### src/rtl/wb_pkg.sv
// wb_pkg: shared write-back widths and the queued write request type
package wb_pkg;
  localparam int REG_AW = 5;
  localparam int DATA_W = 32;
  localparam logic [REG_AW-1:0] REG_ZERO = 5'd0;
  typedef struct packed {
    logic [REG_AW-1:0] addr;
    logic [DATA_W-1:0] data;
    logic [DATA_W-1:0] pc;
  } wb_req_t;
endpackage

### src/rtl/wb_fifo.sv
// wb_fifo: MDU result queue with per-entry valid/addr exposed for hazard compares
module wb_fifo
  import wb_pkg::*;
#(
  parameter int DEPTH = 4
) (
  input  logic                               clk,
  input  logic                               rst_n,
  input  logic                               push,
  input  logic                               pop,
  input  wb_req_t                            din,
  output wb_req_t                            head,
  output logic [$clog2(DEPTH):0]             count,
  output logic [DEPTH-1:0]                   vld,
  output logic [DEPTH-1:0][REG_AW-1:0]       addrs
);
  localparam int AW = $clog2(DEPTH);
  localparam int CW = AW + 1;
  wb_req_t mem [DEPTH];
  logic [AW-1:0] hd, tl;
  always_ff @(posedge clk) begin
    if (push) mem[tl] <= din;
  end
  // push never targets the head slot while it is popped: push needs !full, pop needs !empty
  always_ff @(posedge clk or negedge rst_n) begin
    if (!rst_n) begin
      hd    <= '0;
      tl    <= '0;
      count <= '0;
      vld   <= '0;
    end else begin
      if (push) begin
        vld[tl] <= 1'b1;
        tl      <= tl + 1'b1;
      end
      if (pop) begin
        vld[hd] <= 1'b0;
        hd      <= hd + 1'b1;
      end
      count <= count + CW'(push) - CW'(pop);
    end
  end
  assign head = mem[hd];
  always_comb begin
    for (int i = 0; i < DEPTH; i++) addrs[i] = mem[i].addr;
  end
endmodule

### src/rtl/grf_wb_arbiter.sv
// grf_wb_arbiter: merges pipeline and MDU write-backs onto one register-file write port
// Optional starvation guard for the MDU queue: define WB_STARVE_GUARD_EN.
module grf_wb_arbiter
  import wb_pkg::*;
#(
  parameter int DEPTH        = 4,
  parameter int STARVE_LIMIT = 8
) (
  input  logic                    clk,
  input  logic                    rst_n,
  input  logic                    p_valid,
  input  logic [4:0]              p_addr,
  input  logic [31:0]             p_data,
  input  logic [31:0]             p_pc,
  input  logic                    m_valid,
  output logic                    m_ready,
  input  logic [4:0]              m_addr,
  input  logic [31:0]             m_data,
  input  logic [31:0]             m_pc,
  output logic                    we,
  output logic [4:0]              wa,
  output logic [31:0]             wd,
  output logic [31:0]             wpc,
  input  logic [4:0]              q_addr1,
  input  logic [4:0]              q_addr2,
  output logic                    q_busy1,
  output logic                    q_busy2,
  output logic [$clog2(DEPTH):0]  count,
  output logic                    p_stall
);
  localparam int CW = $clog2(DEPTH) + 1;
  localparam logic [CW-1:0] FULL = CW'(DEPTH);
  wb_req_t head;
  logic [DEPTH-1:0] vld;
  logic [DEPTH-1:0][REG_AW-1:0] addrs;
  logic push, pop, p_win, b1, b2;
  assign m_ready = rst_n && (count < FULL);
  assign push    = m_valid && m_ready && m_addr != REG_ZERO;
  assign p_win   = p_valid && p_addr != REG_ZERO && !p_stall;
  assign pop     = !p_win && count != '0;
  wb_fifo #(.DEPTH(DEPTH)) u_fifo (
    .clk   (clk),
    .rst_n (rst_n),
    .push  (push),
    .pop   (pop),
    .din   ({m_addr, m_data, m_pc}),
    .head  (head),
    .count (count),
    .vld   (vld),
    .addrs (addrs)
  );
`ifdef WB_STARVE_GUARD_EN
  localparam int AGW = $clog2(STARVE_LIMIT + 1);
  logic [AGW-1:0] age;
  always_ff @(posedge clk or negedge rst_n) begin
    if (!rst_n) age <= '0;
    else        age <= (pop || count == '0) ? '0 : age + 1'b1;
  end
  assign p_stall = count != '0 && age == AGW'(STARVE_LIMIT - 1);
`else
  assign p_stall = 1'b0;
`endif
  always_comb begin
    b1 = 1'b0;
    b2 = 1'b0;
    for (int i = 0; i < DEPTH; i++) begin
      b1 = b1 | (vld[i] && addrs[i] == q_addr1);
      b2 = b2 | (vld[i] && addrs[i] == q_addr2);
    end
  end
  assign q_busy1 = b1 && q_addr1 != REG_ZERO;
  assign q_busy2 = b2 && q_addr2 != REG_ZERO;
  always_ff @(posedge clk or negedge rst_n) begin
    if (!rst_n) begin
      we  <= 1'b0;
      wa  <= '0;
      wd  <= '0;
      wpc <= '0;
    end else begin
      we <= p_win || pop;
      if (p_win)    {wa, wd, wpc} <= {p_addr, p_data, p_pc};
      else if (pop) {wa, wd, wpc} <= head;
    end
  end
endmodule
### config.mk
export PLATFORM = asap7
export DESIGN_NAME = grf_wb_arbiter
export DESIGN_NICKNAME = d
export VERILOG_FILES = /design/src/rtl/wb_pkg.sv /design/src/rtl/wb_fifo.sv /design/src/rtl/grf_wb_arbiter.sv
export SDC_FILE = /design/constraint.sdc
export NUM_CORES = 1
export LEC_CHECK = 0
export BUFFER_PORTS_ARGS = -buffer_cell BUFx4_ASAP7_75t_R
export CORE_AREA = 1.5 1.5 24.3 24.5
export CORNER = BC
export DETAILED_ROUTE_END_ITERATION = 12
export DIE_AREA = 0 0 25.8 26
export GPL_TIMING_DRIVEN = 0
export PLACE_DENSITY = 0.73
export SKIP_LAST_GASP = 1
export SYNTH_ARGS = -nofsm -noshare
export SYNTH_HDL_FRONTEND = slang
export SYNTH_SLANG_ARGS = --single-unit
### constraint.sdc
# times in ps, capacitances in fF
create_clock -name clk -period 369 [get_ports clk]
set_input_delay 18.45 -clock clk [delete_from_list [all_inputs] [get_ports clk]]
set_output_delay 18.45 -clock clk [all_outputs]
set_load 1 [all_outputs]
### asap7_excerpts/config.mk
# Excerpt of asap7/config.mk
# A value set with ?= is a default, which the design's own settings replace.
export DONT_USE_CELLS          = *x1p*_ASAP7* *xp*_ASAP7*
export DONT_USE_CELLS          += SDF* ICG*
export PLACE_DENSITY ?= 0.60
export MIN_ROUTING_LAYER       ?= M2
export MIN_CLK_ROUTING_LAYER   ?= M4
export MAX_ROUTING_LAYER       ?= M7
### asap7_excerpts/tech.lef
# Excerpt of asap7/lef/asap7_tech_1x_201209.lef
LAYER M2
  TYPE ROUTING ;
  DIRECTION HORIZONTAL ;
  WIDTH 0.018 ;
  PITCH 0.045 0.036 ;
END M2
LAYER M3
  TYPE ROUTING ;
  DIRECTION VERTICAL ;
  PITCH 0.036 ;
  WIDTH 0.018 ;
END M3
LAYER M4
  TYPE ROUTING ;
  DIRECTION HORIZONTAL ;
  PITCH 0.048 ;
  WIDTH 0.024 ;
END M4
LAYER M5
  TYPE ROUTING ;
  DIRECTION VERTICAL ;
  PITCH 0.048 ;
  WIDTH 0.024 ;
END M5
LAYER M6
  TYPE ROUTING ;
  DIRECTION HORIZONTAL ;
  PITCH 0.064 ;
  WIDTH 0.032 ;
END M6
LAYER M7
  TYPE ROUTING ;
  DIRECTION VERTICAL ;
  PITCH 0.064 ;
  WIDTH 0.032 ;
  TYPE ROUTING ;
  DIRECTION VERTICAL ;
END M7
# Excerpt of asap7/lef/asap7sc7p5t_28_R_1x_220121a.lef
SITE asap7sc7p5t
  CLASS CORE ;
  SIZE 0.054 BY 0.270 ;
END asap7sc7p5t
### asap7_excerpts/setRC.tcl
# Excerpt of asap7/setRC.tcl
# Resistance in kohm and capacitance in fF, per um of wire. Final timing uses extracted values instead.
set_layer_rc -layer M2 -resistance 4.62311E-02 -capacitance 1.84542E-01
set_layer_rc -layer M3 -resistance 3.63251E-02 -capacitance 1.53955E-01
set_layer_rc -layer M4 -resistance 2.03083E-02 -capacitance 1.89434E-01
set_layer_rc -layer M5 -resistance 1.93005E-02 -capacitance 1.71593E-01
set_layer_rc -layer M6 -resistance 1.18619E-02 -capacitance 1.76146E-01
set_layer_rc -layer M7 -resistance 1.25311E-02 -capacitance 1.47030E-01
set_wire_rc -signal -resistance 3.23151E-02 -capacitance 1.73323E-01
set_wire_rc -clock -resistance 5.13971E-02 -capacitance 1.44549E-01
### asap7_excerpts/cells.lib
/* Excerpt of the cell library that the flow read, with its values unchanged. Cells: for some kinds
   of gate, the type with the most total area after synthesis (run 1). Some cells of the worst setup
   path after synthesis (run 1) are included. Delay tables are given for some arcs of that path, cut
   to the rows and columns near its slews and loads. Where several tables fit an arc's edges, the
   slowest sets its delay; tables that set no delay on this path are left out. Further tables are
   examples, with their first few index points only. All files have the units and conditions of the
   first. Other cells, attributes and tables are omitted. */
/* asap7/lib/NLDM/asap7sc7p5t_AO_RVT_FF_nldm_211120.lib.gz */
library (asap7sc7p5t_AO_RVT_FF_nldm_211120) {
  delay_model : table_lookup;
  capacitive_load_unit (1,ff);
  leakage_power_unit : "1pW";
  time_unit : "1ps";
  voltage_unit : "1V";
  nom_temperature : 0;
  nom_voltage : 0.77;
  operating_conditions (PVT_0P77V_0C) {
    process : 1;
    temperature : 0;
    voltage : 0.77;
  }
  lu_table_template (delay_template_7x7_x1) {
    variable_1 : input_net_transition;
    variable_2 : total_output_net_capacitance;
  }
  cell (AO21x1_ASAP7_75t_R) {
    area : 0.08748;
    leakage_power () {
      value : 82.0151;
    }
    pin (Y) {
      direction : output;
      function : "(A1 * A2) + (B)";
    }
    pin (A1) {
      direction : input;
      capacitance : 0.620008;
    }
    pin (A2) {
      direction : input;
      capacitance : 0.634173;
    }
    pin (B) {
      direction : input;
      capacitance : 0.634463;
    }
  }
  cell (AO221x1_ASAP7_75t_R) {
    area : 0.1458;
    pin (Y) {
      direction : output;
      function : "(A1 * A2) + (B1 * B2) + (C)";
      timing () {
        related_pin : "B1";
        timing_sense : positive_unate;
        timing_type : combinational;
        when : "(A1 * !A2 * B2 * !C)";
        cell_fall (delay_template_7x7_x1) {
          index_1 ("20, 40");
          index_2 ("0.72, 1.44, 2.88");
          values ( \
            "22.983, 25.516, 29.7602", \
            "27.4806, 30.0588, 34.447" \
          );
        }
      }
    }
    pin (A1) {
      direction : input;
      capacitance : 0.524398;
    }
    pin (A2) {
      direction : input;
      capacitance : 0.490212;
    }
    pin (B1) {
      direction : input;
      capacitance : 0.570435;
    }
    pin (B2) {
      direction : input;
      capacitance : 0.537586;
    }
    pin (C) {
      direction : input;
      capacitance : 0.534412;
    }
  }
}
/* asap7/lib/NLDM/asap7sc7p5t_INVBUF_RVT_FF_nldm_220122.lib.gz */
library (asap7sc7p5t_INVBUF_RVT_FF_nldm_211120) {
  lu_table_template (delay_template_7x7_x1) {
    variable_1 : input_net_transition;
    variable_2 : total_output_net_capacitance;
  }
  cell (BUFx2_ASAP7_75t_R) {
    area : 0.0729;
    pin (Y) {
      direction : output;
      function : "A";
      timing () {
        related_pin : "A";
        timing_sense : positive_unate;
        timing_type : combinational;
        cell_fall (delay_template_7x7_x1) {
          index_1 ("5, 10");
          index_2 ("2.88, 5.76");
          values ( \
            "15.6055, 19.421", \
            "17.2451, 21.0313" \
          );
        }
      }
    }
    pin (A) {
      direction : input;
      capacitance : 0.577042;
    }
  }
  cell (INVx1_ASAP7_75t_R) {
    area : 0.04374;
    pin (Y) {
      direction : output;
      function : "!A";
      timing () {
        related_pin : "A";
        timing_sense : negative_unate;
        timing_type : combinational;
        cell_rise (delay_template_7x7_x1) {
          index_1 ("5, 10");
          index_2 ("0.72, 1.44, 2.88");
          values ( \
            "5.14806, 7.10554, 10.9386", \
            "6.61307, 8.77241, 12.5882" \
          );
        }
      }
    }
    pin (A) {
      direction : input;
      capacitance : 0.683716;
    }
  }
}
/* asap7/lib/NLDM/asap7sc7p5t_SIMPLE_RVT_FF_nldm_211120.lib.gz */
library (asap7sc7p5t_SIMPLE_RVT_FF_nldm_250407) {
  lu_table_template (delay_template_7x7) {
    variable_1 : input_net_transition;
    variable_2 : total_output_net_capacitance;
  }
  cell (AND2x2_ASAP7_75t_R) {
    area : 0.08748;
    pin (Y) {
      direction : output;
      function : "(A * B)";
      timing () {
        related_pin : "B";
        timing_sense : positive_unate;
        timing_type : combinational;
        cell_rise (delay_template_7x7) {
          index_1 ("10, 20, 40");
          index_2 ("1.44, 2.88");
          values ( \
            "16.0074, 18.5079", \
            "18.674, 21.1732", \
            "22.2, 24.7497" \
          );
        }
      }
    }
    pin (A) {
      direction : input;
      capacitance : 0.565527;
    }
    pin (B) {
      direction : input;
      capacitance : 0.577011;
    }
  }
  cell (FAx1_ASAP7_75t_R) {
    area : 0.20412;
    pin (CON) {
      direction : output;
      function : "(!A * !B) + (!A * !CI) + (!B * !CI)";
      timing () {
        related_pin : "B";
        timing_sense : negative_unate;
        timing_type : combinational;
        when : "(A * !CI)";
        cell_fall (delay_template_7x7) {
          index_1 ("5, 10, 20");
          index_2 ("0.72, 1.44, 2.88");
          values ( \
            "12.1861, 15.2073, 21.0889", \
            "13.5649, 16.6264, 22.5406", \
            "16.4631, 19.5495, 25.5166" \
          );
        }
      }
    }
    pin (SN) {
      direction : output;
      function : "(A * B * !CI) + (A * !B * CI) + (!A * B * CI) + (!A * !B * !CI)";
    }
    pin (A) {
      direction : input;
      capacitance : 2.04328;
    }
    pin (B) {
      direction : input;
      capacitance : 2.24198;
    }
    pin (CI) {
      direction : input;
      capacitance : 1.65129;
    }
  }
  cell (NAND2x1_ASAP7_75t_R) {
    area : 0.08748;
    cell_leakage_power : 73.0228;
    leakage_power () {
      value : 73.0228;
    }
    pin (Y) {
      direction : output;
      function : "(!A) + (!B)";
    }
    pin (A) {
      direction : input;
      capacitance : 1.07898;
    }
    pin (B) {
      direction : input;
      capacitance : 1.08055;
    }
  }
  cell (NOR2x1_ASAP7_75t_R) {
    area : 0.08748;
    cell_leakage_power : 45.8729;
    leakage_power () {
      value : 45.8729;
    }
    pin (Y) {
      direction : output;
      function : "(!A * !B)";
    }
    pin (A) {
      direction : input;
      capacitance : 1.08944;
    }
    pin (B) {
      direction : input;
      capacitance : 1.10419;
    }
  }
  cell (OR5x1_ASAP7_75t_R) {
    area : 0.11664;
    pin (Y) {
      direction : output;
      function : "(A) + (B) + (C) + (D) + (E)";
      timing () {
        related_pin : "E";
        timing_sense : positive_unate;
        timing_type : combinational;
        cell_fall (delay_template_7x7) {
          index_1 ("5, 10, 20");
          index_2 ("1.44, 2.88");
          values ( \
            "34.6834, 39.835", \
            "35.5111, 40.6736", \
            "36.968, 42.1233" \
          );
        }
      }
    }
    pin (A) {
      direction : input;
      capacitance : 0.56734;
    }
    pin (B) {
      direction : input;
      capacitance : 0.522478;
    }
    pin (C) {
      direction : input;
      capacitance : 0.520474;
    }
    pin (D) {
      direction : input;
      capacitance : 0.52088;
    }
    pin (E) {
      direction : input;
      capacitance : 0.561649;
    }
  }
}
/* asap7/lib/NLDM/asap7sc7p5t_SEQ_RVT_FF_nldm_220123.lib */
library (asap7sc7p5t_SEQ_RVT_FF_nldm_220123) {
  power_lut_template (passive_power_template_7x1) {
    variable_1 : input_transition_time;
  }
  cell (DFFHQNx1_ASAP7_75t_R) {
    area : 0.2916;
    leakage_power () {
      value : 150.698;
    }
    pin (QN) {
      direction : output;
      function : "IQN";
    }
    pin (CLK) {
      direction : input;
      capacitance : 0.52201;
      internal_power () {
        when : "(!D * !QN)";
        fall_power (passive_power_template_7x1) {
          index_1 ("5, 10, 20");
          values ( \
            "0.729938, 0.724046, 0.718802" \
          );
        }
      }
    }
    pin (D) {
      direction : input;
      capacitance : 0.62135;
    }
    ff (IQN,IQNN) {
      clocked_on : "CLK";
      next_state : "!D";
    }
  }
}
==> Word-level counts from Yosys, hierarchy flattened <==
Memory sizes are Yosys's and may differ from the RTL's.
Cells that the tools add are included.
W data, S select, Z words.
{ "classes": {"add_sub_neg": 4, "n_mul": 0, "div_mod_pow": 0, "n_lt_le_gt_ge": 5, "n_eq_ne": 8, "shift": 0, "mux": 14, "bitwise": 9, "reduce_logical": 25} }
{ "op_table": {"columns": ["operator", "n"], "rows": [
  ["$mux W32", 4],
  ["$eq A5 B5 Y1", 8],
  ["$reduce_bool A5 Y1", 4],
  ["$logic_and A1 B1 Y1", 17],
  ["$mux W5", 2],
  ["$mux W4", 2],
  ["$lt A2 B3 Y1 const B", 2],
  ["$or A1 B1 Y1", 6],
  ["$add A2 B1 Y2 const B", 2],
  ["$and A4 B4 Y4", 1],
  ["$demux W1 S2", 2],
  ["$ge A2 B1 Y1 const B", 2],
  ["$mux W1", 4],
  ["$not A4 Y4", 1],
  ["$or A4 B4 Y4", 1],
  ["$add A3 B1 Y3", 1],
  ["$lt A3 B3 Y1 const B", 1],
  ["$reduce_bool A3 Y1", 1],
  ["$sub A3 B1 Y3", 1],
  ["$reduce_bool A2 Y1", 1],
  ["$logic_not A1 Y1", 1],
  ["$logic_or A1 B1 Y1", 1]
]} }
{ "totals": {"reg_bits": 81, "latchBits": 0, "ram_bits": 276, "romBits": 0, "input_bits": 152, "out_inout_bits": 77, "wordCells": 74, "memories": 1} }
{ "mem_list": {"columns": ["name", "depth", "width", "read_ports", "rd_ports_with_merged_regs", "write_ports", "line_no", "rtl"], "rows": [
  ["u_fifo.mem", 4, 69, 5, 0, 1, "wb_fifo.sv:19", "wb_req_t mem [DEPTH];"]
]} }

==> Logic depth before layout (Yosys ltp) <==
Gate-level depths: netlist (run 1).
{ "depth": {"depth_word": 8, "depth_mapped": 8} }

==> By module <==
Synthesis (run 1) repeated with hierarchy kept, for this count alone.
{ "unflattened": {"hier_cells": 2184, "area_unflattened_um2": 268.068} }
{ "modules_own_cells": {"columns": ["module", "instances", "cells_each", "area_each_um2", "seq_area_each_um2"], "rows": [
  ["wb_fifo", 1, 1661, 199.002, 84.651],
  ["grf_wb_arbiter", 1, 523, 69.065, 26.536]
]} }

==> Worst setup path before layout (run 1) <==
Ideal clock, no wire load.
{ "synth_timing": {"path_kind": "input to register", "from": "input p_addr[4]", "to": "register u_fifo.count[2]", "setup_time_ps": 14.7, "t_arrival_ps": 171.5, "required_ps": 354.3, "setup_slack_ps": 182.8, "path_stages": 8, "n_path_buf": 1, "cell_sequence": "OR5x1 -> AO221x1 -> BUFx2 -> OAI21x1 -> AND2x2 -> FAx1 -> MAJx2 -> INVx1"} }
{ "synth_between": {"elab_chain_len": 5} }
{ "synth_rtl": {"columns": ["item", "line_no", "rtl"], "rows": [
  ["start: declaration", "grf_wb_arbiter.sv:12", "input logic [4:0] p_addr,"],
  ["$reduce_bool A5 Y1", "grf_wb_arbiter.sv:39", "assign p_win = p_valid && p_addr != REG_ZERO && !p_stall;"],
  ["$logic_and A1 B1 Y1", "grf_wb_arbiter.sv:39", null],
  ["$logic_not A1 Y1", "grf_wb_arbiter.sv:40", "assign pop = !p_win && count != '0;"],
  ["$logic_and A1 B1 Y1", "grf_wb_arbiter.sv:40", null],
  ["$sub A3 B1 Y3", "wb_fifo.sv:40", "count <= count + CW'(push) - CW'(pop);"],
  ["end signal: assignment", "wb_fifo.sv:40", null],
  ["end: declaration", "wb_fifo.sv:13", "output logic [$clog2(DEPTH):0] count,"]
]} }
No other way between the ends.
A chain may end at the register's enable or synchronous reset.

==> Cells and area after synthesis (run 1), for the excerpt's cell types <==
{ "synth_cells_by_type": {"columns": ["cell_type", "n", "area_um2"], "rows": [
  ["DFFHQNx1", 276, 80.482],
  ["AO21x1", 314, 27.469],
  ["NOR2x1", 279, 24.407],
  ["NAND2x1", 211, 18.458],
  ["INVx1", 222, 9.710],
  ["BUFx2", 84, 6.124],
  ["AND2x2", 7, 0.612],
  ["OR5x1", 4, 0.467],
  ["AO221x1", 2, 0.292],
  ["FAx1", 1, 0.204],
  ["other types (31)", 532, 89.113],
  ["all cells", 1932, 257.337]
]} }

==> Cell delays on the worst setup path before layout (run 1) <==
Ideal clock, no wire load.
{ "synth_launch": {"path_kind": "input to register", "input_arrival_ps": 18.4} }
{ "synth_arcs": {"columns": ["cell_type", "pins", "edges", "in_slew_ps", "fanout", "load_cap_fF", "arc_delay_ps"], "rows": [
  ["OR5x1", "E->Y", "fall->fall", 0.0, 4, 2.80, 38.7],
  ["AO221x1", "B1->Y", "fall->fall", 22.2, 1, 0.58, 23.0],
  ["BUFx2", "A->Y", "fall->fall", 8.4, 2, 3.03, 16.9],
  ["OAI21x1", "B->Y", "fall->rise", 10.8, 2, 1.66, 7.6],
  ["AND2x2", "B->Y", "rise->rise", 19.4, 1, 2.24, 19.9],
  ["FAx1", "B->CON", "rise->fall", 11.0, 1, 1.25, 16.1],
  ["MAJx2", "B->Y", "fall->fall", 26.1, 1, 0.68, 25.2],
  ["INVx1", "A->Y", "fall->rise", 7.7, 1, 0.62, 5.7]
]} }
{ "synth_path_end": {"t_arrival_ps": 171.5, "required_ps": 354.3, "setup_slack_ps": 182.8} }

==> results by group, run 1 <==
Outcome
  – Outcome: finished with violations
  – Failing checks: negative hold slack

Logic synthesis
  – Ys flop type: DFFHQNx1
  – Ys Warns: 1
  – Synthesized area: 257 um^2
  – Post-synth ARST share: 22.7%
  – Distinct cell type count after synthesis: 41
  – Syn Inst Count: 1932
  – Part of the Yosys area used for sequential elements: 43.2%
  – Avg Cell Area, Syn: 0.133 um^2
  – Flip-flop and latch count after synthesis: 357

Setup path
  – CP arrival: 242 ps
  – Largest stage delay, worst path: 55 ps
  – Worst path cell trace: XOR2x2 > AND4x1 > AND3x1 > OA31x2 > BUFx4
  – Worst-path fanout max: 5
  – Worst reg-to-reg setup slack: 149 ps
  – CP required: 351 ps
  – Largest delay share family, worst path: flip-flops
  – CP startpoint kind: flop
  – Crit-path slowest cell: DFFHQNx1
  – CP Capture Type: output pin
  – Critical path class: reg -> out
  – Buf/Inv on CP: 1

Die
  – Die width: 25.8 um
  – Core ar.: 517 um^2
  – Starting density of the core: 49.8%
  – Site Rows: 84
  – Total Die Area: 671 um^2
  – I/O pin cnt: 229
  – Die Ht: 26 um

Drt
  – Vias per cell: 7.02
  – Starting DRT DRC Count: 475
  – Antenna Nets Post-Route: 0
  – DR WL/cell: 2.34 um
  – Initial DRT Pass Iterations: 4
  – DRC violations left: 0
  – M4 WL: 631 um
  – Detailed Route WL: 6810 um
  – DRT M2 WL: 2510 um
  – Vias: 20437
  – M3 WL post-DR: 3420 um

STA
  – Clock skew: 8.52 ps
  – RSZ-0062 raised after global routing: no
  – Final critical-path share of the clock period: 70.7%
  – Min Hold Slack: -3.07 ps
  – Final Slew Violations: 0
  – Setup TNS after final layout: 0 ps
  – Tmin final: 261 ps
  – Worst Tran Pin Value: 170 ps
  – Relative slew margins: 46.9%
  – F_max: 3.84 GHz
  – # setup viols final: 0
  – Hold Violations, Final: 4

Placed design
  – Placed cells: 2400
  – # port buffers: 220
  – Post-DP HPWL: 4660 um
  – Routability Congestion: 0.590

Pwr
  – Leak Pwr: 192 nW
  – VDD IR max: 8.25 mV
  – PwrDens: 27000 nW/um^2
  – Total power draw: 0.00893 W

CTS
  – CTS Sinks: 357
  – Reg clk slew, reported paths: 24 ps
  – Worst-Skew Late Latency: 70 ps
  – Root buffer cell: BUFx8
  – H-tree depth: 1
  – Postcts setup bufs: 0
  – Clock Path Buffers: 3
  – TritonCTS buffer count: 19
  – CTS tree: done

Layout
  – ANT cells: 0
  – Nets@finish: 2886
  – Area Growth Syn to Fin: 28.6%
  – Filler cell count in the final layout: 2575
  – Fin cells: 2913
  – Share of cells above drive strength 1: 43.0%

Global route
  – Total track usage: 11.9%
  – Vias in the first global route: 19576
  – Grt ovf: 0
  – Largest net degree at the start of global routing: 65
  – First-pass GRT wire length: 10300 um

Min path
  – HP Class: in -> reg

Run
  – Max-Cap Viols: 0
==> Yosys cell counts, drive strengths merged, types with 2 or more instances <==
cell | n | area share (%)
DFFHQN | 276 | 31
AND3 | 70 | 2.4
OR4 | 5 | 0.20
NOR2 | 279 | 9.5
AND2 | 7 | 0.24
OA31 | 69 | 5.9
AOI21 | 3 | 0.14
XOR2 | 28 | 1.7
OR3 | 2 | 0.068
AO221 | 2 | 0.11
OA211 | 139 | 6.3
OR5 | 4 | 0.18
AO32 | 3 | 0.14
DFFASRHQN | 81 | 12
NAND2 | 211 | 7.2
OA21 | 7 | 0.28
BUF | 152 | 5.5
INV | 223 | 3.8
AO21 | 344 | 12
AND4 | 9 | 0.38
AND5 | 2 | 0.091
XNOR2 | 5 | 0.31
==> cell families (layout without fill, tap and decap cells) <==
logic type               Yosys count  count (layout)  share of synthesized area [%]
buffers and inverters            375            1108                           9.31
flip-flops                       357             357                           43.2
XOR/XNOR                          33              33                           2.06
adder cells (fa/ha/maj)            2               2                          0.130
AND/OR/NAND/NOR                  590             590                           20.2
other                              2              82                         0.0340
AO/OA/AOI/OAI                    573             573                           25.0
==> stage by stage <==
stage	area, um^2	worst slack [ps]	util, %
floorplan	261	183	-
global placement	288	110	55.8
detailed placement	288	105	55.8
CTS	331	109	64.0
global route	331	102	64.0
finish	331	108	64.0
==> placed cells by master, fill, tap and decap left out, types with 7 or more instances in the layout <==
cell type and count:
AND2x2 7, OA31x2 69, BUFx16f 16, BUFx3 31, XOR2x2 28, AND3x1 69, INVx1 222, DFFASRHQNx1 81
OA211x2 139, NAND2x1 211, BUFx2 569, BUFx6f 21, BUFx4 220, DFFHQNx1 276, TIEHIx1 81, AO21x2 30
AO21x1 314, BUFx4f 15, NOR2x1 279, OA21x2 7
==> routing by layer <==
metal | track usage [%] | up-vias | part of all wire [%]
M1 | - | 7864 | -
M2 | 26.8 | 11202 | 37
M3 | 26.0 | 1199 | 50
M4 | 1.92 | 172 | 9.3
M5 | 2.69 | 0 | 3.5
M6 | 0 | 0 | 0
M7 | 0 | - | 0
==> registers in the layout (all words and copies together) (netlist names) <==
register and flops:
we 1, u_fifo.vld 4, u_fifo.mem 276, u_fifo.count 3, wd 32, u_fifo.hd 2, u_fifo.tl 2, wa 5
wpc 32
==> where the power goes <==
| group | internal (W) | total (W) | leakage [nW] | switching [W] |
|---|---|---|---|---|
| logic | 0.00257 | 0.00439 | 133 | 0.00182 |
| registers | 0.00282 | 0.00348 | 51.9 | 0.000660 |
| clock network | 0.000553 | 0.00106 | 7.30 | 0.000506 |
| total | 0.00594 | 0.00893 | 192 | 0.00299 |
==> worst paths after layout <==
kind | start | to | cells after the start
max reg2reg | u_fifo.count[1] | wpc[17] | 6
min reg2reg | u_fifo.mem[2][42] | u_fifo.mem[2][42] | 2
min in group asynchronous | rst_n | wpc[31] | 4
min | m_addr[0] | u_fifo.mem[1][64] | 4
max | u_fifo.mem[2][68] | q_busy2 | 5
max in group asynchronous | rst_n | u_fifo.count[0] | 5
==> worst register-to-register path: stages (launching register included) <==
cell and delay [ps]:
DFFASRHQNx1 56, AND3x1 24, BUFx3 23, BUFx3 31, BUFx4f 24, OA31x2 35
AO21x1 15
==> repair_timing <==
item / 4_1_cts / 5_1_grt
hold endpoints to repair: 426 / 1
hold buffers: 479 / 1
resized for setup: 0 / 0
==> layout make-up <==
cell class              count  area, um^2  area share, %
plain buffers             152        14.2           4.29
clock buffers              31        7.36           2.22
clock inverters             2       0.423          0.128
inverters                 223        9.77           2.95
multi-input cells        1198         122           36.9
flip-flops and latches    357         111           33.6
well taps                 168        4.90           1.48
tie cells                  82        3.59           1.08
repair buffers            700        57.4           17.4
Note: power is estimated with default switching activity, not from simulation.
==> run 2: changes to the inputs <==
==> constraint.sdc (replaced) <==
# times in ps, capacitances in fF
create_clock -name clk -period 250 [get_ports clk]
set_input_delay 12.5 -clock clk [delete_from_list [all_inputs] [get_ports clk]]
set_output_delay 12.5 -clock clk [all_outputs]
set_load 1 [all_outputs]
==> results by group, run 2 (synthesis results as in run 1) <==
Placed design
  – # port buffers: 220 (unchanged)
  – Routability Congestion: 0.590 (unchanged)
  – Placed Area: 288 um^2 (unchanged)
  – Dpl ws: -7.80 ps (was 105 ps)
  – Post-DP HPWL: 4660 um (unchanged)

Setup path
  – CP startpoint kind: flop (unchanged)
  – CP arrival: 233 ps (was 242 ps)
  – CP Capture Type: output pin (unchanged)
  – CP required: 238 ps (was 351 ps)
  – Cells on worst reg2reg path: 6 (unchanged)
  – Reg2reg end: wpc[17] (unchanged)
  – Worst reg-to-reg setup slack: 28 ps (was 149 ps)
  – Critical path class: reg -> out (unchanged)
  – Worst-path fanout max: 4 (was 5)
  – Critical R2R Launch: u_fifo.count[1] (unchanged)

Run
  – Max-Cap Viols: 0 (unchanged)

Pwr
  – PwrDens: 39800 nW/um^2 (was 27000 nW/um^2)
  – Leak Pwr: 196 nW (was 192 nW)
  – VDD IR max: 12.2 mV (was 8.25 mV)

STA
  – Clock skew: 7.80 ps (was 8.52 ps)
  – Setup TNS after final layout: 0 ps (unchanged)
  – Final Slew Violations: 0 (unchanged)
  – Hold Violations, Final: 6 (was 4)
  – Final critical-path share of the clock period: 98.3%
  – Final setup margin: 4.36 ps (was 108 ps)
  – Worst Tran Pin Value: 193 ps (was 170 ps)
  – F_max: 4.07 GHz
  – # setup viols final: 0 (unchanged)
  – Min Hold Slack: -7.85 ps (was -3.07 ps)
  – Relative slew margins: 39.7% (was 46.9%)
  – Tmin final: 246 ps

Drt
  – Initial DRT Pass Iterations: 4 (unchanged)
  – Antenna Nets Post-Route: 0 (unchanged)
  – Starting DRT DRC Count: 516 (was 475)
  – Vias: 20729 (was 20437)
  – M4 WL: 646 um (was 631 um)
  – Detailed Route WL: 6940 um (was 6810 um)
  – DR WL/cell: 2.34 um (about the same)
  – DRT M2 WL: 2520 um (was 2510 um)
  – DRC violations left: 0 (unchanged)
  – Vias per cell: 7.00 (was 7.02)
  – M3 WL post-DR: 3520 um (was 3420 um)

CTS
  – Reg clk slew, reported paths: 23 ps (was 24 ps)
  – H-tree depth: 1 (unchanged)
  – Clock Path Buffers: 3 (unchanged)
  – CTS Sinks: 357 (unchanged)
  – CTS tree: done (unchanged)
  – Worst-Skew Late Latency: 69 ps (was 70 ps)
  – Root buffer cell: BUFx8 (unchanged)
  – TritonCTS buffer count: 19 (unchanged)

Die
  – Site Rows: 84 (unchanged)
  – Total Die Area: 671 um^2 (unchanged)
  – Die width: 25.8 um (unchanged)
  – Starting density of the core: 49.8% (unchanged)
  – I/O pin cnt: 229 (unchanged)
  – Core ar.: 517 um^2 (unchanged)
  – Die Ht: 26 um (unchanged)

Outcome
  – Outcome: finished with violations (unchanged)
  – Failing checks: negative hold slack (unchanged)

Layout
  – Area Growth Syn to Fin: 30.2% (was 28.6%)
  – Post-route cell area: 335 um^2 (was 331 um^2)
  – Share of cells above drive strength 1: 44.5% (was 43.0%)
  – Most common cell after layout, fill and taps aside: BUFx2 (unchanged)
  – Largest Register: u_fifo.mem (unchanged)
  – Nets@finish: 2935 (was 2886)
  – Final Util: 64.8% (was 64.0%)
  – Most frequent cells in the layout: BUFx2, AO21x1, NOR2x1 (unchanged)
  – ANT cells: 0 (unchanged)
  – Largest regs: u_fifo.mem x276, wd x32, wpc x32 (unchanged)
  – Max reg flops: 276 (unchanged)

Global route
  – Largest net degree at the start of global routing: 84 (was 65)
  – Grt ovf: 0 (unchanged)
  – Vias in the first global route: 19691 (was 19576)
  – Total track usage: 12.0% (was 11.9%)
  – First-pass GRT wire length: 10400 um (was 10300 um)

Min path
  – HP Class: in -> async (was in -> reg)
==> run 2: cell types whose count changed in the layout (fill, tap and decap cells not counted), sizes merged <==
| cell | previous run | this run |
|---|---|---|
| BUF | 883 | 932 |
==> run 2: cell type report <==
type	instances	area (um^2)
Multi-Input combinational cell	1198	122
Buffer	152	14.2
Timing Repair Buffer	749	61.4
Clock buffer	31	7.36
Inverter	223	9.77
Fill cell	2571	182
Tap cell	168	4.90
Sequential cell	357	111
Clock inverter	2	0.423
Tie cell	82	3.59
==> run 2: worst max-delay path by stage <==
stage                       from                 to  slack (ps)
3_5_place_dp               rst_n  u_fifo.mem[1][64]          -8
3_3_place_gp               rst_n  u_fifo.mem[2][63]          -3
5_1_grt        u_fifo.mem[3][66]            q_busy1        -0.5
6_report       u_fifo.mem[1][64]            q_busy2           4
2_1_floorplan    u_fifo.count[1]             wd[10]          64
4_1_cts        u_fifo.mem[2][65]            q_busy1         0.5
==> run 2: what timing repair did <==
item                                   4_1_cts  5_1_grt
gates resized for setup                      9        9
cloned                                       0        0
pin swaps                                    3        6
endpoints found under the hold margin      429       88
hold buffers                               489       17
setup endpoints to repair                    2        2
setup buffers                                1       22
==> run 2: critical path: stages, from the launching register on <==
cell      delay, ps
DFFHQNx1         53
XOR2x2           30
AND4x1           19
AO32x1           21
OA31x2           26
BUFx4f           14
==> run 2: power by group <==
part	internal [W]	switching [W]	total (W)
Combinational	0.00388	0.00274	0.00662
Clock	0.000816	0.000751	0.00157
Sequential	0.00418	0.000962	0.00514
Total	0.00888	0.00445	0.0133
==> run 2: through the flow <==
stage                     total power [W]  instances
final                              0.0133       2962
after global routing               0.0137       2962
after CTS                          0.0132       2923
after detailed placement           0.0112       2400
after global placement             0.0112       2400
after floorplan                    0.0101       2012
==> run 2: per-layer routing <==
metal / track usage, % / share of wire, % / up-vias
M2: 26.6 / 36 / 11305
M1: - / - / 7962
M7: 0 / 0 / -
M6: 0 / 0 / 0
M4: 2.05 / 9.3 / 172
M5: 2.86 / 3.6 / 0
M3: 26.2 / 51 / 1290
==> run 3: changes to the inputs <==
==> constraint.sdc (replaced) <==
# times in ps, capacitances in fF
create_clock -name clk -period 250 [get_ports clk]
set_input_delay 50 -clock clk [delete_from_list [all_inputs] [get_ports clk]]
set_output_delay 50 -clock clk [all_outputs]
set_load 1 [all_outputs]
==> results by group, run 3 (synthesis results as in run 1) <==
Global route
  – First-pass GRT wire length: 9520 um (was 10400 um)
  – Vias in the first global route: 17248 (was 19691)
  – Largest net degree at the start of global routing: 84 (unchanged)
  – Total track usage: 11.1% (was 12.0%)
  – Grt ovf: 0 (unchanged)

Outcome
  – Failing checks: negative setup slack (was negative hold slack)
  – Outcome: finished with violations (unchanged)

Placed design
  – Post-DP HPWL: 4660 um (unchanged)
  – # port buffers: 220 (unchanged)
  – Routability Congestion: 0.590 (unchanged)

Drt
  – Initial DRT Pass Iterations: 4 (unchanged)
  – Antenna Nets Post-Route: 0 (unchanged)
  – DRC violations left: 0 (unchanged)
  – Vias per cell: 7.45 (was 7.00)
  – Vias: 18437 (was 20729)
  – Starting DRT DRC Count: 508 (was 516)
  – DR WL/cell: 2.59 um (was 2.34 um)
  – Detailed Route WL: 6400 um (was 6940 um)

Layout
  – Largest Register: u_fifo.mem (unchanged)
  – Most frequent cells in the layout: AO21x1, NOR2x1, DFFHQNx1 (was BUFx2, AO21x1, NOR2x1)
  – Max reg flops: 276 (unchanged)
  – Share of cells above drive strength 1: 32.9% (was 44.5%)
  – Largest regs: u_fifo.mem x276, wd x32, wpc x32 (unchanged)
  – Multi-input gate area: 122 um^2 (about the same)
  – Area Growth Syn to Fin: 16.4% (was 30.2%)
  – Filler cell count in the final layout: 2695 (was 2571)
  – ANT cells: 0 (unchanged)
  – Final Util: 58.0% (was 64.8%)
  – Sequential cell area: 111 um^2 (about the same)
  – Nets@finish: 2448 (was 2935)
  – Most common cell after layout, fill and taps aside: AO21x1 (was BUFx2)

Pwr
  – Power share of the clock group: 12.2% (was 11.8%)
  – Internal Power: 0.00854 W (was 0.00888 W)
  – Sw Ratio: 33.5% (was 33.4%)
  – Leak Pwr: 174 nW (was 196 nW)
  – VDD IR max: 12.2 mV (about the same)
  – Seq pwr share: 39.8% (was 38.6%)
  – Switch Pwr: 0.00431 W (was 0.00445 W)
  – Comb power frac: 48.0% (was 49.7%)
  – PwrDens: 42900 nW/um^2 (was 39800 nW/um^2)

Die
  – Die width: 25.8 um (unchanged)
  – Total Die Area: 671 um^2 (unchanged)
  – Starting density of the core: 49.8% (unchanged)
  – Die Ht: 26 um (unchanged)
  – I/O pin cnt: 229 (unchanged)
  – Site Rows: 84 (unchanged)
  – Core ar.: 517 um^2 (unchanged)

STA
  – Final setup margin: -32.9 ps (was 4.36 ps)
  – Setup TNS after final layout: -64.7 ps (was 0 ps)
  – Final critical-path share of the clock period: 113% (was 98.3%)
  – # setup viols final: 2 (was 0)
  – Relative slew margins: 35.7% (was 39.7%)
  – F_max: 3.54 GHz (was 4.07 GHz)
  – Hold Violations, Final: 0 (was 6)
  – Clock skew: 7.68 ps (was 7.80 ps)
  – Tmin final: 283 ps (was 246 ps)
  – Worst Tran Pin Value: 206 ps (was 193 ps)
  – Final Slew Violations: 0 (unchanged)
  – RSZ-0062 raised after global routing: yes

Setup path
  – CP arrival: 233 ps (about the same)
  – Critical path class: reg -> out (unchanged)
  – CP required: 200 ps (was 238 ps)
  – CP startpoint kind: flop (unchanged)
  – Cells on worst reg2reg path: 6 (unchanged)
  – Worst-path fanout max: 4 (unchanged)
  – CP Capture Type: output pin (unchanged)

CTS
  – TritonCTS buffer count: 19 (unchanged)
  – CTS tree: done (unchanged)
  – H-tree depth: 1 (unchanged)
  – Clock Path Buffers: 3 (unchanged)
  – CTS Sinks: 357 (unchanged)
  – Reg clk slew, reported paths: 22 ps (was 23 ps)
  – Worst-Skew Late Latency: 69 ps (about the same)
  – Root buffer cell: BUFx8 (unchanged)

Min path
  – Hold Crit Depth: 2
  – HP Class: in -> reg (was in -> async)

Run
  – Max-Cap Viols: 0 (unchanged)
==> run 3: cell count changes in the layout (fill, tap and decap cells not counted) <==
| cell | before | now |
|---|---|---|
| AND2x4 | 0 | 1 |
| DFFHQNx2 | 15 | 16 |
| BUFx2 | 595 | 116 |
| AND2x2 | 7 | 6 |
| BUFx4f | 16 | 15 |
| BUFx3 | 54 | 46 |
| BUFx6f | 22 | 23 |
| DFFHQNx1 | 261 | 260 |
==> run 3: cell type report <==
cell class                 count  area share (%)
timing repair buffer         262            8.62
sequential                   357            37.2
clock inverter                 2           0.141
tie                           82            1.20
inverter                     223            3.26
multi-input combinational   1198            40.8
tap                          168            1.63
clock buffer                  31            2.46
buffer                       152            4.74
==> run 3: per-stage QoR <==
| step | setup WS [ps] | power (W) | hold slack, ps | std cells | instance area, um^2 |
|---|---|---|---|---|---|
| floorplan | 32.3 | 0.0101 | 33.1 | 2012 | 261 |
| global placement | -40.5 | 0.0112 | 48.7 | 2400 | 288 |
| detailed placement | -45.3 | 0.0112 | 48.7 | 2400 | 288 |
| CTS | -33.9 | 0.0128 | 0.00317 | 2465 | 299 |
| global route | -37.5 | 0.0132 | 0.109 | 2475 | 300 |
| finish | -32.9 | 0.0129 | 1.92 | 2475 | 300 |
==> run 3: layer usage <==
layer / routed length (um) / track usage, % / vias up
M4: 606 / 2.22 / 173
M7: 0 / 0 / -
M2: 2420 / 25.5 / 10175
M1: - / - / 6988
M3: 3140 / 23.5 / 1099
M5: 241 / 2.71 / 2
M6: 0 / 0 / 0
==> run 3: repair_timing <==
item | in CTS | in global routing
hold buffers | 20 | 7
endpoints found under the hold margin | 67 | 10
resized for setup | 19 | 2
gates cloned | 0 | 0
endpoints found under the setup margin | 2 | 3
pin swaps | 8 | 4
setup buffers | 12 | 3
==> run 3: critical path, stage by stage, from the launching register on <==
cell and delay, ps:
DFFHQNx2 52, XOR2x2 28, AND5x1 25, OA211x2 22
OA31x2 22, BUFx6f 13
==> run 3: power groups by stage <==
stage / clock (W) / sequential [W] / combinational, W
floorplan: 0 / 0.00510 / 0.00498
global placement: 0 / 0.00518 / 0.00597
detailed placement: 0 / 0.00520 / 0.00602
CTS: 0.00157 / 0.00512 / 0.00616
global route: 0.00163 / 0.00518 / 0.00644
finish: 0.00156 / 0.00512 / 0.00617
==> run 3: final timing paths <==
kind                                   startpoint           endpoint  slack [ps]
worst max-delay path            u_fifo.mem[2][65]            q_busy1         -33
worst min-delay path                     m_pc[11]  u_fifo.mem[0][11]           2
worst max register to register    u_fifo.count[1]            wpc[17]          29
worst min register to register  u_fifo.mem[2][48]  u_fifo.mem[2][48]          49
max in group asynchronous                   rst_n              wd[8]         184
min in group asynchronous                   rst_n             wpc[4]           8
